## config.mk

```make
export PLATFORM = ihp-sg13g2
export DESIGN_NAME = stream_arb2_rr
export DESIGN_NICKNAME = d
export VERILOG_FILES = /design/src/rtl/stream_arb2_rr_pkg.sv /design/src/rtl/mux2.sv /design/src/rtl/stream_arb2_rr_pick2.sv /design/src/rtl/stream_arb2_rr.sv
export SDC_FILE = /design/constraint.sdc
export NUM_CORES = 1
export LEC_CHECK = 0
export BUFFER_PORTS_ARGS = -buffer_cell sg13g2_buf_4
export CORE_MARGIN = 22
export CORE_UTILIZATION = 42
export CTS_BUF_LIST = sg13g2_buf_2 sg13g2_buf_4 sg13g2_buf_8
export CTS_CLUSTER_SIZE = 6
export DETAILED_ROUTE_END_ITERATION = 7
export PLACE_DENSITY_LB_ADDON = 0.3
export SLEW_MARGIN = 15
export SYNTH_ARGS = -nofsm -noshare
export SYNTH_HDL_FRONTEND = slang
export SYNTH_SLANG_ARGS = --single-unit
```

## constraint.sdc

```tcl
create_clock -name clk -period 1 [get_ports clk]
set_clock_uncertainty 0.05 [all_clocks]
set_input_delay 0 -clock clk [delete_from_list [all_inputs] [get_ports clk]]
set_output_delay 0 -clock clk [all_outputs]
set_load 0.05 [all_outputs]
```

## src/rtl/stream_arb2_rr_pkg.sv

```systemverilog
// Shared types for the two-input round-robin stream arbiter.
package stream_arb2_rr_pkg;
    localparam int unsigned N_SRC = 2;
    localparam int unsigned SRC_W = $clog2(N_SRC);
    typedef logic [SRC_W-1:0] src_t;
endpackage

```

## src/rtl/mux2.sv

```systemverilog
// Generic 2:1 data multiplexer; ins packs {in1, in0}.
module mux2 #(
    parameter int WIDTH = 32
) (
    input  logic [2*WIDTH-1:0] ins,
    input  logic               sel,
    output logic [WIDTH-1:0]   out
);
    assign out = sel ? ins[2*WIDTH-1:WIDTH] : ins[WIDTH-1:0];
endmodule

```

## src/rtl/stream_arb2_rr_pick2.sv

```systemverilog
// Two-input round-robin pick node: prio breaks ties, a lone requester always wins.
// Purely combinational so wider trees can chain these nodes.
module rr_pick2 (
    input  logic v0,
    input  logic v1,
    input  logic prio,
    output logic gnt_valid,
    output logic gnt
);
    always_comb begin
        gnt_valid = v0 | v1;
        gnt       = v1;
        if (v0 && v1) begin
            gnt = prio;
        end
    end
endmodule

```

## src/rtl/stream_arb2_rr.sv

```systemverilog
// Purpose: round-robin merge of two valid/ready streams into one registered output.
// Latency: 1 cycle from acceptance to out_*; full throughput with out_ready held high.
// Backpressure: out_valid && !out_ready (or flush) drops both readys the same cycle; no skid.
module stream_arb2_rr
    import stream_arb2_rr_pkg::*;
#(
    parameter int WIDTH = 32
) (
    input  logic             clk,
    input  logic             rst_aL,
    input  logic             flush,
    input  logic             in0_valid,
    input  logic [WIDTH-1:0] in0_data,
    output logic             in0_ready,
    input  logic             in1_valid,
    input  logic [WIDTH-1:0] in1_data,
    output logic             in1_ready,
    output logic             out_valid,
    output logic [WIDTH-1:0] out_data,
    output logic             out_src,
    input  logic             out_ready
);
    logic             out_valid_q, out_valid_d;
    logic [WIDTH-1:0] out_data_q, out_data_d;
    src_t             out_src_q, out_src_d;
    src_t             prio_q, prio_d;

    logic             load;
    logic             gnt_valid;
    logic             gnt;
    logic [WIDTH-1:0] mux_dat;

    rr_pick2 u_pick (
        .v0        (in0_valid),
        .v1        (in1_valid),
        .prio      (prio_q),
        .gnt_valid (gnt_valid),
        .gnt       (gnt)
    );

    mux2 #(.WIDTH(WIDTH)) u_mux (
        .ins ({in1_data, in0_data}),
        .sel (gnt),
        .out (mux_dat)
    );

    // The register can take a new entry when empty or draining this cycle.
    assign load      = !flush && (!out_valid_q || out_ready);
    assign in0_ready = load && in0_valid && (gnt == 1'b0);
    assign in1_ready = load && in1_valid && (gnt == 1'b1);

    always_comb begin
        out_valid_d = out_valid_q;
        out_data_d  = out_data_q;
        out_src_d   = out_src_q;
        prio_d      = prio_q;
        if (flush) begin
            out_valid_d = 1'b0;
        end else if (load) begin
            if (gnt_valid) begin
                out_valid_d = 1'b1;
                out_data_d  = mux_dat;
                out_src_d   = gnt;
                prio_d      = ~gnt;
            end else begin
                out_valid_d = 1'b0;
            end
        end
    end

    always_ff @(posedge clk or negedge rst_aL) begin
        if (!rst_aL) begin
            out_valid_q <= 1'b0;
            out_data_q  <= '0;
            out_src_q   <= '0;
            prio_q      <= '0;
        end else begin
            out_valid_q <= out_valid_d;
            out_data_q  <= out_data_d;
            out_src_q   <= out_src_d;
            prio_q      <= prio_d;
        end
    end

    assign out_valid = out_valid_q;
    assign out_data  = out_data_q;
    assign out_src   = out_src_q;
endmodule

```

==> results.ini, run 1 <==
[logic_synthesis]
synth_area_per_cell_um2 = 15.55
synth_top_area_share_pct = 46.74
synth_compound_area_share_pct = 13.45
synth_comb_area_leader = simple AND/OR/NAND/NOR gates
synth_xor_area_share_pct = 0
ys_ff_latch = 35
synthSimpleGateAreaFrac_pct = 20.67
synthDominantAreaCellType = dfrbpq_1
netlist_area_um2 = 3669
ys_seq_area_share_pct = 46.74
yosysMostFrequentCell = inv_1
syn_nets = 306
ys.warnings.count = 1
synth_area_leaders = dfrbpq_1, a221oi_1, inv_1
synth_mux_area_share_pct = 0
synth.distinct_cells = 19
netlist_instances = 236
ys_top_cells_by_count = inv_1, dfrbpq_1, nand2b_1, nor4_1, a221oi_1
synth_ff_type = dfrbpq_1

[worst_setup_path]
crit_top_cell = buf_8
slowest_delay_ps = 190
start_kind = flip-flop
r2r-start = out_valid
worstPathArrival_ps = 970
reg2reg_setup_slack_ps = 10
cp_cell_sequence = nor2b_2 > buf_8 > buf_8 > nor4_2 > buf_8
required_ps = 950
worstPathMaxFanout = 5
reg2regPathDepth = 6
crit_path_end_kind = primary output
r2r_end = out_data[23]
slowest_stage = dfrbpq_2
crit_type = flip-flop to primary output
startpoint = out_valid

[timing]
report.final.slew_viol_count = 0
hold_viol_final = 0
setup_tns_ps = -19.96
finalWorstSetupSlack_ps = -19.96
period_minus_slack_ps = 1020
timing.slew.headroom_pct = 90.84
post-route-period-util_pct = 102.0
worst_pin_slew_ps = 229.8
drv_fanout = 0
rsz0062_at_grt = true
max_freq_mhz = 980.4
setup_viol = 1

[clock_tree]
cts_buffers = 9
clk_latency_ps = 210
clkSinkCount = 35
cts_tree = done
clk_pin_slew_ps = 40
h-tree-depth = 3
cts_root_buf = buf_4
clockBufferDepth = 2

[hold_path]
min_from = in0_data[4]
hold_path_end = out_data[4]
hold_path_depth = 4
hold_path.class = input port to flip-flop

[power_and_ir_drop]
power.leakage_nw = 199.1
p_total_mw = 4.450
power_density_nw_per_um2 = 714.1
vdd_drop_max_mv = 7.188

[route]
antenna_left = 0
drc = 0
via_count = 2310
vias_per_cell = 5.513
route.detailed.wl_per_inst_um = 27.10
drtIter0Drc = 201
dr.pass1.iters = 4
routed_wl_um = 11360

[global_route]
overflow = 0
grt_max_degree = 9
antenna_found_initial = 0
grt_pass1_wl_um = 17340
grt_pass1_vias = 2476
grtUsageTotal_pct = 8.167

[floorplanning]
dieArea_um2 = 18900
core_um2 = 8448
row_count = 24
tap_cells = 0
start_util_pct = 43.43
die_w_um = 137.5
ios = 106
chipHeight_um = 137.5

[final_layout]
fin_cells = 419
nFillCells = 378
syn_to_final_growth_pct = 69.83
nets = 484
antenna_cells = 0
seqCellArea_um2 = 1716
multiInputGateArea_um2 = 1354
drive_above_1_share_pct = 34.61

[placement]
dp_hpwl_um = 8600
port_buffers = 105
dp.cells = 355
gp_congestion = 0.5541

[flow_run]
drv_cap = 0

[status]
violations = setup timing
status = finished with violations

-- repair_timing --
item / 4_1_cts / 5_1_grt
pin swaps: 1 / 2
hold buffers: 41 / 0
resized for setup: 11 / 18
hold endpoints to repair: 36 / 0
setup buffers: 6 / 3
endpoints found under the setup margin: 4 / 33
-- sequential cells by signal, indices dropped and copies added (netlist names) --
signal	flops
out_src	1
out_valid	1
prio_q	1
out_data	32
-- how the worst max path moves through the flow --
stage,endpoint,slack (ps),depth (start not counted)
floorplan,out_src,-110,4
global placement,out_data[19],50,5
detailed placement,out_data[12],-6,4
CTS,in0_ready,-20,5
global route,in0_ready,-70,5
finish,in0_ready,-20,5
-- critical path: cells and delay by family, from the launching register on --
| family | cells | cell delay [ps] |
|---|---|---|
| buf+inv | 3 | 290 |
| simple gates | 2 | 260 |
| flops | 1 | 190 |
-- final cells by class --
class,count,area share (%)
clock buffers,11,2.388
clock inverters,5,0.4368
inverters,66,5.766
multi-input cells,111,21.72
flip-flops and latches,35,27.55
repair buffers,191,42.14
-- cells in the final DEF, fill, tap and decap left out, drive strengths merged --
master	Yosys	layout
a21oi	2	2
a221oi	32	32
a22oi	1	1
and2	1	1
and3	1	1
buf	24	161
dfrbpq	35	35
dlygate4sd3	0	41
inv	66	71
nand2b	34	34
nand3b	1	1
nor2	3	3
nor2b	2	2
nor4	33	33
or3	1	1
-- cell families (layout without fill, tap and decap cells) --
kind of cell	count (synthesis)	in the layout
flops	35	35
simple gates	76	76
buf+inv	90	273
compound gates	35	35
-- metal layers --
metal / vias to the layer above / routed length, um / track usage (%)
Metal2: 1062 / 6416 / 21.85
Metal4: 2 / 213 / 0
Metal1: 1189 / - / -
Metal5: - / 6 / 0
Metal3: 57 / 4718 / 12.06
-- metrics by stage --
step | setup slack (ps) | cell area (um^2) | util [%] | hold WS (ps)
2_1_floorplan | -113.3 | 3687 | - | 47.01
3_3_place_gp | 45.59 | 5146 | 60.91 | 131.9
3_5_place_dp | -6.008 | 5146 | 60.91 | 133.4
4_1_cts | -22.83 | 6096 | 72.16 | 0.5401
5_1_grt | -66.30 | 6231 | 73.75 | 6.041
6_report | -19.96 | 6231 | 73.75 | 12.01
-- where the power goes --
group / switching, mW / internal, mW
Combinational: 0.808 / 0.660
Clock: 0.345 / 0.383
Sequential: 0.0953 / 2.16
(Power assumes the default switching activity.)
==> run 2: changes to the inputs <==
--- a/config.mk
+++ b/config.mk
@@ -8,7 +8,7 @@
 export BUFFER_PORTS_ARGS = -buffer_cell sg13g2_buf_4
 export CORE_MARGIN = 22
 export CORE_UTILIZATION = 42
-export CTS_BUF_LIST = sg13g2_buf_2 sg13g2_buf_4 sg13g2_buf_8
+export CTS_BUF_LIST = sg13g2_buf_16
 export CTS_CLUSTER_SIZE = 6
 export DETAILED_ROUTE_END_ITERATION = 7
 export PLACE_DENSITY_LB_ADDON = 0.3
==> run 2 against run 1 <==
The run now ends clean. Count of clock-buffer cells in the layout decreased by 2. Sequential share of layout area increased by 0.11 points. Flip-flop and latch count unchanged. Utilization decreased by 0.30 points. Via count decreased by 3.7%. Critical path depth increased by 1. Fmax increased by 2.6%. Combinational power decreased by 3%. Critical endpoint is now out_data[8].
==> results.ini, run 2 (synthesis gave the netlist of run 1 again) <==
[status]
status = completed  ; was finished with violations

[final_layout]
antenna_cells = 0  ; unchanged
nets = 470  ; was 484
largest_reg_flops = 32  ; unchanged
drive_above_1_share_pct = 33.09  ; was 34.61%
mostFrequentLayoutCells = buf_4, inv_1, nand2b_1, dfrbpq_1, a221oi_1  ; was buf_4, inv_1, dlygate4sd3_1, nand2b_1, dfrbpq_1
fin_cells = 405  ; was 419
nFillCells = 372  ; was 378
layout_commonest_cell = buf_4  ; unchanged
syn_to_final_growth_pct = 69.14  ; was 69.83%

[worst_setup_path]
cp_top_family = buffers and inverters  ; unchanged
slowest_stage = dfrbpq_2  ; unchanged
cp_cell_sequence = nor2b_2 > buf_8 > buf_1 > buf_1 > nor4_1 > a221oi_1  ; was nor2b_2 > buf_8 > buf_8 > nor4_2 > buf_8
cp.depth = 6  ; was 5
r2r_end = out_data[8]  ; was out_data[23]
crit_path_end_kind = flip-flop  ; was primary output
slowest_delay_ps = 180  ; was 190 ps
reg2reg_setup_slack_ps = 6  ; was 10 ps
worstPathBufferInverterCount = 3  ; unchanged
crit_type = flip-flop to flip-flop  ; was flip-flop to primary output
required_ps = 980  ; was 950 ps
reg2regPathDepth = 6  ; unchanged
worstPathArrival_ps = 970  ; about the same
r2r-start = out_valid  ; unchanged
worstPathMaxFanout = 7  ; was 5
start_kind = flip-flop  ; unchanged
crit_top_cell = buf_1  ; was buf_8

[hold_path]
hold_path_end = out_data[15]  ; was out_data[4]
min_from = in1_data[15]  ; was in0_data[4]
hold_path.class = input port to flip-flop  ; unchanged
hold_path_depth = 3  ; was 4

[power_and_ir_drop]
power.leakage_nw = 205.6  ; was 199.1 nW
power_density_nw_per_um2 = 887.5  ; was 714.1 nW/um^2
vdd_drop_max_mv = 10.34  ; was 7.188 mV

[route]
route.detailed.wl_per_inst_um = 27.48  ; was 27.10 um
wl_metal4_um = 333  ; was 213 um
wl_metal2_um = 6127  ; was 6416 um
routed-wl-metal3_um = 4666  ; was 4718 um
antenna_left = 0  ; unchanged
drc = 0  ; unchanged
vias_per_cell = 5.491  ; was 5.513
via_count = 2224  ; was 2,310
drtIter0Drc = 201  ; unchanged
dr.pass1.iters = 4  ; unchanged
routed_wl_um = 11130  ; was 11,360 um

[global_route]
grt_pass1_wl_um = 16950  ; was 17,340 um
overflow = 0  ; unchanged
antenna_found_initial = 0  ; unchanged
grt_max_degree = 9  ; unchanged
grt_pass1_vias = 2403  ; was 2,476
grtUsageTotal_pct = 8.078  ; was 8.167%

[timing]
period_minus_slack_ps = 993.7  ; was 1020 ps
max_freq_mhz = 1006  ; was 980.4 MHz
worst_pin_slew_ps = 242.9  ; was 229.8 ps
hold_viol_final = 0  ; unchanged
rsz0062_at_grt = true  ; unchanged
setup_viol = 0  ; was 1
timing.hold.ws_ps = 12.92  ; was 12.01 ps
drv_fanout = 0  ; unchanged
report.final.slew_viol_count = 0  ; unchanged
timing.slew.headroom_pct = 90.31  ; was 90.84%
finalWorstSetupSlack_ps = 6.266  ; was -19.96 ps
post-route-period-util_pct = 99.37  ; was 102.0%
setup_tns_ps = 0  ; was -19.96 ps

[clock_tree]
clockBufferDepth = 2  ; unchanged
cts_root_buf = buf_16  ; was buf_4
clk_latency_ps = 160  ; was 210 ps
cts_buffers = 9  ; unchanged
cts_tree = done  ; unchanged
clk_pin_slew_ps = 20  ; was 40 ps
clkSinkCount = 35  ; unchanged
h-tree-depth = 3  ; unchanged

[flow_run]
drv_cap = 0  ; unchanged

[placement]
dp_hpwl_um = 8600  ; unchanged
dp_slack_ps = -6.008  ; unchanged
gp_congestion = 0.5541  ; unchanged
port_buffers = 105  ; unchanged
dp.cells = 355  ; unchanged

[floorplanning]
tap_cells = 0  ; unchanged
die_w_um = 137.5  ; unchanged
row_count = 24  ; unchanged
start_util_pct = 43.43  ; unchanged
core_um2 = 8448  ; unchanged
dieArea_um2 = 18900  ; unchanged
chipHeight_um = 137.5  ; unchanged
ios = 106  ; unchanged

-- run 2: cell types whose count changed in the layout (fill, tap and decap cells not counted) --
cell	delta
buf_4	-8
buf_2	-2
buf_1	-3
inv_1	+2
nor4_1	+7
nor4_2	-7
or3_2	-1
buf_8	-2
dlygate4sd3_1	-10
buf_16	+9
or3_1	+1
-- run 2: worst max path at each step --
stage | startpoint | to
2_1_floorplan | out_valid | out_src
3_3_place_gp | out_valid | out_data[19]
3_5_place_dp | out_valid | out_data[12]
4_1_cts | prio_q | out_data[15]
5_1_grt | out_valid | in0_ready
6_report | out_valid | out_data[8]
-- run 2: metal layers --
metal	up-vias	track usage, %	share of wire, %
Metal1	1160	-	-
Metal3	49	11.75	42
Metal2	1013	21.85	55
Metal4	2	0	3.0
Metal5	-	0	0.018
-- run 2: final cells by class --
type	count	area, um^2	area share, %
multi-input cells	111	1276	20.56
repair buffers	177	2408	38.80
flip-flops and latches	35	1716	27.66
clock buffers	9	408.2	6.579
clock inverters	7	38.10	0.6140
inverters	66	359.3	5.789
-- run 2: metrics by stage --
stage | cell area [um^2] | utilization, % | power (mW)
finish | 6205 | 73.45 | 5.507
global route | 6205 | 73.45 | 5.704
CTS | 6122 | 72.47 | 5.520
detailed placement | 5146 | 60.91 | 3.586
global placement | 5146 | 60.91 | 3.562
floorplan | 3687 | - | 3.017
-- run 2: worst min-delay path, delay by kind of cell --
family / cells / cell delay (ps)
buffers and inverters: 2 / 100
AOI/OAI and AO/OA: 1 / 80
-- run 2: what timing repair did --
item,CTS,global route
pin swaps,1,1
endpoints found under the hold margin,31,0
hold buffers,31,0
setup buffers,1,2
gates resized for setup,3,17
setup endpoints to repair,2,32
-- run 2: power by group --
part / internal [mW] / switching, mW / total [mW]
combinational: 0.628 / 0.789 / 1.42
sequential: 2.17 / 0.0960 / 2.26
clock: 1.33 / 0.503 / 1.83
total: 4.12 / 1.39 / 5.51
